$ cat src/rtl/fetch_queue_unit_pkg.sv
// Shared types and constants for the instruction fetch front end.
// Optional feature macro used by the top: FETCH_STATS_EN.
package fetch_queue_unit_pkg;

   // One buffered instruction together with the address of its successor
   typedef struct packed {
      logic [31:0] instr;
      logic [31:0] pc4;
   } fq_entry_t;

   localparam int unsigned FQ_DEPTH  = 4;
   localparam int unsigned FQ_PTR_W  = $clog2(FQ_DEPTH);
   localparam logic [31:0] FQ_PC_INC = 32'd4;

   // Pointer width for an arbitrary (power-of-two) queue depth
   function automatic int unsigned fq_ptr_w(input int unsigned depth);
      return $clog2(depth);
   endfunction

endpackage

$ cat src/rtl/fetch_queue.sv
// Synchronous FIFO of fetched instructions: push, pop, flush, occupancy
// count, and a head read straight from the storage flops.
module fetch_queue
   import fetch_queue_unit_pkg::*;
#(
   parameter int unsigned   DEPTH = FQ_DEPTH,
   localparam int unsigned  PTR_W = fq_ptr_w(DEPTH)
) (
   input  logic             i_clk,
   input  logic             i_rst,
   input  logic             i_push,
   input  fq_entry_t        i_push_data,
   input  logic             i_pop,
   input  logic             i_flush,
   output logic [PTR_W:0]   o_count,
   output logic             o_head_valid,
   output fq_entry_t        o_head
);

   fq_entry_t        r_mem [DEPTH];
   logic [PTR_W-1:0] r_rd_ptr;
   logic [PTR_W-1:0] r_wr_ptr;
   logic [PTR_W:0]   r_count;
   logic             w_valid;
   logic             w_pop;

   assign w_valid = (r_count != '0);
   // Never pop an empty queue; overflow is prevented upstream by the credit rule
   assign w_pop   = i_pop && w_valid;

   // Storage, pointers and count; flush wins over push and pop
   always_ff @(posedge i_clk or posedge i_rst) begin
      if (i_rst) begin
         for (int i = 0; i < int'(DEPTH); i++) begin
            r_mem[i] <= '0;
         end
         r_rd_ptr <= '0;
         r_wr_ptr <= '0;
         r_count  <= '0;
      end else if (i_flush) begin
         r_rd_ptr <= '0;
         r_wr_ptr <= '0;
         r_count  <= '0;
      end else begin
         if (i_push) begin
            r_mem[r_wr_ptr] <= i_push_data;
            r_wr_ptr        <= r_wr_ptr + PTR_W'(1);
         end
         if (w_pop) begin
            r_rd_ptr <= r_rd_ptr + PTR_W'(1);
         end
         case ({i_push, w_pop})
            2'b10:   r_count <= r_count + (PTR_W + 1)'(1);
            2'b01:   r_count <= r_count - (PTR_W + 1)'(1);
            default: r_count <= r_count;
         endcase
      end
   end

   assign o_count      = r_count;
   assign o_head_valid = w_valid;
   assign o_head       = r_mem[r_rd_ptr];

endmodule

$ cat src/rtl/fetch_queue_unit.sv
// Instruction fetch front end: sequential fetch over a ready/valid memory
// port, buffering of returned instructions, redirect on taken branches.
// Optional macro FETCH_STATS_EN adds redirect and empty-cycle counters.
module fetch_queue_unit
   import fetch_queue_unit_pkg::*;
#(
   parameter int unsigned   DEPTH    = FQ_DEPTH,
   parameter logic [31:0]   RESET_PC = 32'h0000_0000,
   localparam int unsigned  PTR_W    = fq_ptr_w(DEPTH)
) (
   input  logic        Clk,
   input  logic        Reset,
   input  logic        ID_PCSrc,
   input  logic [31:0] ID_new_PC,
   input  logic        ID_stall,
   output logic        IM_Req,
   output logic [31:0] IM_Addr,
   input  logic        IM_Ready,
   input  logic [31:0] IM_RData,
   output logic        IF_Valid,
   output logic [31:0] IF_Instruction,
   output logic [31:0] IF_PC4
`ifdef FETCH_STATS_EN
   ,
   output logic [31:0] FS_Redirects,
   output logic [31:0] FS_EmptyCycles
`endif
);

   logic [31:0] r_pc;
   logic        r_inflight;

   logic [PTR_W:0] w_count;
   logic           w_credit;
   logic           w_accept;
   logic           w_kill;
   logic           w_push;
   logic           w_pop;
   fq_entry_t      w_push_data;
   fq_entry_t      w_head;

   // Outstanding request reserves a slot so a full queue can never overflow
   assign w_credit = (32'(w_count) + 32'(r_inflight)) < DEPTH;
   assign IM_Req   = !Reset && !ID_PCSrc && w_credit;
   assign IM_Addr  = r_pc;
   assign w_accept = IM_Req && IM_Ready;

   // A redirect kills the response landing this cycle; the flush also drops it
   assign w_kill   = ID_PCSrc;
   assign w_push   = r_inflight && !w_kill;
   assign w_pop    = IF_Valid && !ID_stall && !ID_PCSrc;

   // r_pc has already stepped past the in-flight address, so it is that address + 4
   assign w_push_data = '{instr: IM_RData, pc4: r_pc};

   // Fetch PC and in-flight tracking
   always_ff @(posedge Clk or posedge Reset) begin
      if (Reset) begin
         r_pc       <= RESET_PC;
         r_inflight <= 1'b0;
      end else begin
         r_inflight <= w_accept;
         if (ID_PCSrc) begin
            r_pc <= ID_new_PC;
         end else if (w_accept) begin
            r_pc <= r_pc + FQ_PC_INC;
         end
      end
   end

   fetch_queue #(
      .DEPTH (DEPTH)
   ) u_queue (
      .i_clk        (Clk),
      .i_rst        (Reset),
      .i_push       (w_push),
      .i_push_data  (w_push_data),
      .i_pop        (w_pop),
      .i_flush      (ID_PCSrc),
      .o_count      (w_count),
      .o_head_valid (IF_Valid),
      .o_head       (w_head)
   );

   assign IF_Instruction = w_head.instr;
   assign IF_PC4         = w_head.pc4;

`ifdef FETCH_STATS_EN
   logic [31:0] r_fs_redirects;
   logic [31:0] r_fs_empty;

   // Saturating counters of redirects and decode-starved cycles
   always_ff @(posedge Clk or posedge Reset) begin
      if (Reset) begin
         r_fs_redirects <= '0;
         r_fs_empty     <= '0;
      end else begin
         if (ID_PCSrc && (r_fs_redirects != '1)) begin
            r_fs_redirects <= r_fs_redirects + 32'd1;
         end
         if (!IF_Valid && !ID_stall && (r_fs_empty != '1)) begin
            r_fs_empty <= r_fs_empty + 32'd1;
         end
      end
   end

   assign FS_Redirects   = r_fs_redirects;
   assign FS_EmptyCycles = r_fs_empty;
`endif

endmodule

$ cat config.mk
export PLATFORM = asap7
export DESIGN_NAME = fetch_queue_unit
export DESIGN_NICKNAME = d
export VERILOG_FILES = /design/src/rtl/fetch_queue_unit_pkg.sv /design/src/rtl/fetch_queue.sv /design/src/rtl/fetch_queue_unit.sv
export SDC_FILE = /design/constraint.sdc
export NUM_CORES = 1
export LEC_CHECK = 0
export BUFFER_PORTS_ARGS = -buffer_cell BUFx2_ASAP7_75t_R
export CAP_MARGIN = 20
export CORE_ASPECT_RATIO = 0.6
export CORE_MARGIN = 1
export CORE_UTILIZATION = 50
export CORNER = BC
export DETAILED_ROUTE_END_ITERATION = 8
export GPL_ROUTABILITY_DRIVEN = 0
export GPL_TIMING_DRIVEN = 0
export PLACE_DENSITY = 0.72
export SLEW_MARGIN = 30
export SYNTH_ARGS = -nofsm -noshare
export SYNTH_HDL_FRONTEND = slang
export SYNTH_SLANG_ARGS = --single-unit
$ cat constraint.sdc
# times in ps, capacitances in fF
create_clock -name Clk -period 857 [get_ports Clk]
set_input_delay 85.7 -clock Clk [delete_from_list [all_inputs] [get_ports Clk]]
set_output_delay 85.7 -clock Clk [all_outputs]
set_load 0.5 [all_outputs]
==> metrics.txt, run 1 <==
status=finished, final reports clean; final hold violation count=0; final setup fails=0; first-pass GRT wire length=8420 um; grt ovf=0; worst rel slew slack=75.2%; DR vias/cell=7.52; io pins=167; core outline area=444 sq um; fmax=2840 MHz; cts repair resizes=0; Clk pin slew, worst setup/hold paths=16 ps; post-detail-place hpwl=4010 um; Rows=60; worst hold slack=30.3 ps; Routed Antenna Nets=0; reg-to-reg slack, setup=617 ps; H-tree depth=1; Crit path required time=771 ps; via count=16875; Leakage=142 nW; die area=543 sq um; vias in the first global route=14686; Hold-fix buffers, CTS=0; VDD IR-drop max=2.93 mV; launching point of the worst reg2reg path=IM_Addr[4]$_DFFE_PP0P_; M3 WL=2520 um; Yosys reg bits=296; ant diodes=0; class of the worst hold path=input pin to flop; Synth Area per Inst=0.141 sq um; r2r endpoint=IM_Addr[30]$_DFFE_PP0P_; drt first pass iters=4; worst hold start=ID_new_PC[16]; Crit. End Element=output port; WL M4=743 um; Die H=18.5 um; final max-slew violation count=0; PwrDens=4910 nW/um^2; Worst-Margin Slew=79.4 ps; Wirelength per Cell=2.49 um; fill count=2328; nets@finish=2152; Period minus WS final=352 ps; crit path max fanout=10; clk buf depth=3; Synthesis Warnings=1; fin worst setup slack=505 ps; Worst Setup Start Kind=flop; M2 Routed Length=2110 um; Syn Std Cell Area=226 sq um; Post-CTS Setup Repair Bufs=0; port bufs=165; final core occ=59.7%; post-place setup slack=580 ps; Initial DRC Count=447; clk sinks=296; CP Data Arrival Time=266 ps; largest net degree at the start of global routing=43; Num CTS Buffers=16; GRT Total Usage=12.2%; post-synthesis sequential area ratio=49.7%; Final Skew=9.38 ps; TritonCTS clock tree=built; Hold Path Sink=IM_Addr[16]$_DFFE_PP0P_; setup tns final=0 ps; Mapped Cells=1596; most frequent cells in the layout=296 x DFFASRHQNx1, 296 x TIEHIx1, 282 x BUFx2; worst reg2reg path depth=7; Die X=29.4 um; Cell variety after synth=30; DRC=0; RSZ-0062 raised after global routing=no; critical setup path kind=flop to output port; fraction of layout cells with a size suffix above 1=38.2%; worst hold stages=2; clk root buf=BUFx8; Worst-Skew Late Latency=70 ps; max-cap violation count=0; fin crit share=41.1%; overall routed net length=5590 um; initial core utilization=50.9%; Layout area overhead=17.2%
[stage by stage]
step,cells,area [sq um],power (mW)
CTS,2243,265,1.30
detailed placement,2216,258,0.917
floorplan,1891,239,0.825
global route,2243,265,1.33
finish,2243,265,1.30
global placement,2207,255,0.922
[worst max-delay path, stage by stage, from the launching register on]
cell and delay [ps]:
DFFASRHQNx1 40, BUFx2 19, BUFx2 29, BUFx2 37, NAND2x1 9, OA211x2 27, AO21x1 18, BUFx2 14
[flip-flops by register name, indices dropped and copies added, names as in the netlist]
name              count
r_inflight            1
u_queue.r_rd_ptr      2
u_queue.r_mem       256
IM_Addr              32
u_queue.o_count       3
u_queue.r_wr_ptr      2
[worst max path at each step]
stage	start	endpoint	slack (ps)	cells past startpoint
floorplan	Reset	IM_Addr[0]$_DFFE_PP0P_	206	1
global placement	Reset	u_queue.r_mem[231]$_DFFE_PP0P_	26	2
detailed placement	u_queue.r_rd_ptr[0]$_DFFE_PP0P_	IF_PC4[29]	580	7
CTS	u_queue.r_rd_ptr[0]$_DFFE_PP0P_	IF_PC4[29]	503	7
global route	u_queue.r_rd_ptr[0]$_DFFE_PP0P_	IF_PC4[28]	496	7
finish	u_queue.r_rd_ptr[0]$_DFFE_PP0P_	IF_PC4[25]	505	7
[cells by family after synthesis]
kind of cell              after synthesis  synth area share, %
other                                   1               0.0194
and+or+nand+nor                       481                 19.0
xor gates and xnor gates               26                 1.90
buffers and inverters                 293                 7.33
AOI/OAI and AO/OA                     499                 22.1
DFF                                   296                 49.7
[report_power, final]
part	leakage, nW	total [mW]	internal [mW]	switching (mW)
clock network	6.32	0.391	0.204	0.187
logic	102	0.368	0.198	0.170
registers	34.4	0.541	0.498	0.0430
total	142	1.30	0.900	0.400
[cells in the mapped netlist, drive strengths merged]
master | number | share of area (%)
NOR2 | 68 | 2.6
NOR3 | 1 | 0.071
AND5 | 1 | 0.052
BUF | 120 | 4.0
NAND2 | 224 | 8.7
AO22 | 1 | 0.058
AO221 | 1 | 0.065
NAND3 | 1 | 0.071
INV | 173 | 3.4
OR2 | 103 | 4.0
AND3 | 11 | 0.43
AOI21 | 1 | 0.052
AND2 | 27 | 1.0
XOR2 | 1 | 0.071
AND4 | 1 | 0.045
OA211 | 67 | 3.5
OR5 | 9 | 0.46
OR3 | 16 | 0.62
XNOR2 | 25 | 1.8
AO21 | 157 | 6.1
DFFASRHQN | 296 | 50
OR4 | 19 | 0.86
TIEHI | 1 | 0.019
OAI21 | 11 | 0.57
OA21 | 261 | 12
[layout make-up]
type	count	area, sq um	area share (%)
sequential	296	112	42.4
multi-input combinational	1006	97.0	36.6
timing repair buffer	174	14.9	5.63
tie	296	12.9	4.89
buffer	120	8.98	3.39
inverter	173	7.60	2.87
clock buffer	25	6.23	2.35
tap	151	4.40	1.66
clock inverter	2	0.467	0.176
[routing by layer]
layer  vias up  GRT usage, %
M1        5834             -
M5           2          2.60
M4         178          2.96
M3        1359          22.7
M2        9500          32.1
M7           -             0
M6           2             0
(Power assumes the default switching activity.)
==> run 2, diff against run 1 <==
ABC_AREA = 1   (was default)
clock period = 370 ps   (was 857 ps; I/O delays follow)
==> run 2 against run 1 <==
Against the previous run: the run now ends with slew limit, setup timing unresolved; cell count grew 5.2%; synthesized area up 1.9%; worst setup slack worse by 540 ps; hold slack got worse by 25 ps; clock-buffer cell count shrank 2; die area increased by 1.7%; final area grew 4.5%; critical path depth up 3; flip-flop and latch count did not move; core utilization grew 1.1 points; combinational power rose to 4.4 times the previous value.
==> metrics.txt, run 2 <==
status=finished with violations; failing checks=slew limit, setup timing; final core occ=60.8%; dpl cells=2205; drt first pass iters=4; Die H=18.6 um; most frequent cell after synthesis=AO21x1; via count=17641; M2 Routed Length=2270 um; post-detail-place hpwl=4070 um; grt ovf=0; DR vias/cell=7.48; Die X=29.7 um; Syn Std Cell Area=230 sq um; clk sinks=296; Yosys top cell area share=48.8%; VDD IR-drop max=5.73 mV; critical setup path kind=input pin to output port; top post-synthesis cells by area=DFFASRHQNx1 49%, AO21x1 13%, NAND2x1 12%; Clk pin slew, worst setup/hold paths=17 ps; worst hold slack=4.93 ps; Post-CTS Setup Repair Bufs=0; highest routed layer=M5; finished layout cell area=277 sq um; fraction of layout cells with a size suffix above 1=31.0%; Worst-Margin Slew=617 ps; post-synth top area cell=DFFASRHQNx1; DRC=0; PwrDens=15100 nW/um^2; simple-gate area share of the yosys netlist=19.9%; die area=553 sq um; Worst Setup Start Kind=input pin; Crit. End Element=output port; Rows=61; fmax=2480 MHz; adder and majority gate portion of the synthesized area=0%; Placed Area=261 sq um; Async SR Flop Fraction=100%; largest net degree at the start of global routing=100; Initial DRC Count=331; nets@finish=2266; max-cap violation count=0; Worst-Skew Late Latency=68 ps; clk buf depth=3; Cell variety after synth=30; Crit path required time=333 ps; class of the worst hold path=input pin to flop; Num CTS Buffers=16; Layout area overhead=20.2%; Most used DFF post-synth=DFFASRHQNx1; worst rel slew slack=-92.7%; crit path max fanout=187; first-pass GRT wire length=8740 um; largest family of logic cells by synthesized area=compound AO/OA/AOI/OAI gates; Yosys reg bits=296; most common cell after layout, fill and taps aside=BUFx2; most frequent cells after synthesis=337 x AO21x1, 322 x NAND2x1, 296 x DFFASRHQNx1; Routed Antenna Nets=0; cts repair resizes=0; io pins=167; Final Skew=7.69 ps; final max-slew violation count=119; Wirelength per Cell=2.47 um; RSZ-0062 raised after global routing=no; max FFs per register=256; post-synthesis sequential area ratio=48.8%; Leakage=149 nW; compound-cell area share of the yosys netlist=26.1%; Synthesis Warnings=1; Reg with most FFs=u_queue.r_mem; TritonCTS clock tree=built; final hold violation count=0; M3 WL=2590 um; Mapped Cells=1588; total power=4.17 mW; fin worst setup slack=-33.5 ps; overall routed net length=5830 um; ant diodes=0; fin crit share=109%; Non-Filler Instances=2360; core outline area=455 sq um; WL M4=833 um; port bufs=166; Period minus WS final=403 ps; xor/xnor cell area share of the yosys netlist=0.0697%; clk root buf=BUFx8; most frequent cells in the layout=371 x BUFx2, 337 x AO21x1, 322 x NAND2x1; vias in the first global route=15478; Synth Area per Inst=0.145 sq um; initial core utilization=50.5%; GRT Total Usage=12.4%; final setup fails=29; H-tree depth=1; CP Data Arrival Time=367 ps
run 2: power breakdown:
group / total [mW] / switching [mW] / internal [mW]
registers: 1.64 / 0.193 / 1.45
logic: 1.63 / 0.779 / 0.847
clock network: 0.899 / 0.437 / 0.461
total: 4.17 / 1.41 / 2.76
run 2: kinds of logic after synthesis:
logic type,Yosys count
other,1
buffers and inverters,168
AO/OA/AOI/OAI,620
AND/OR/NAND/NOR,502
flip-flops,296
XOR/XNOR,1
run 2: worst paths after layout:
kind                                         from                             end  slack [ps]  cells after the start
max                                         Reset                          IM_Req         -33                     10
min                                 ID_new_PC[16]         IM_Addr[16]$_DFFE_PP0P_           5                      6
max reg2reg                IM_Addr[2]$_DFFE_PP0P_         IM_Addr[29]$_DFFE_PP0P_         150                      7
min reg2reg                IM_Addr[3]$_DFFE_PP0P_          IM_Addr[3]$_DFFE_PP0P_          46                      1
max in group asynchronous                   Reset  u_queue.r_mem[135]$_DFFE_PP0P_          16                      7
min in group asynchronous                   Reset         IM_Addr[25]$_DFFE_PP0P_          13                      5
run 2: routing by layer:
layer	track usage (%)	vias to the layer above
M1	-	6167
M3	22.8	1511
M4	2.80	161
M6	0	0
M7	0	-
M2	34.0	9802
M5	1.71	0
run 2: area by class of cell:
type / count / area [sq um]
timing repair buffer: 296 / 22.4
inverter: 53 / 2.52
fill: 2417 / 179
clock buffer: 23 / 5.98
multi-input combinational: 1123 / 106
clock inverter: 5 / 0.714
sequential: 296 / 112
buffer: 115 / 9.51
tap: 153 / 4.46
tie: 296 / 12.9
run 2: critical path: stages:
cell     delay, ps
BUFx2           10
BUFx2           12
BUFx2           12
BUFx2           21
INVx11           9
BUFx16f         25
BUFx16f         61
AND3x4          26
AND2x4          15
BUFx2           13
run 2: what timing repair did:
action                                  4_1_cts  5_1_grt
endpoints found under the hold margin       183        0
hold buffers                                125        0
endpoints found under the setup margin        0       19
run 2: per-stage QoR:
stage	setup WS, ps	setup TNS (ps)
floorplan	23.6	0
global placement	-105	-2997
detailed placement	8.80	0
CTS	22.2	0
global route	12.7	0
finish	-33.5	-389
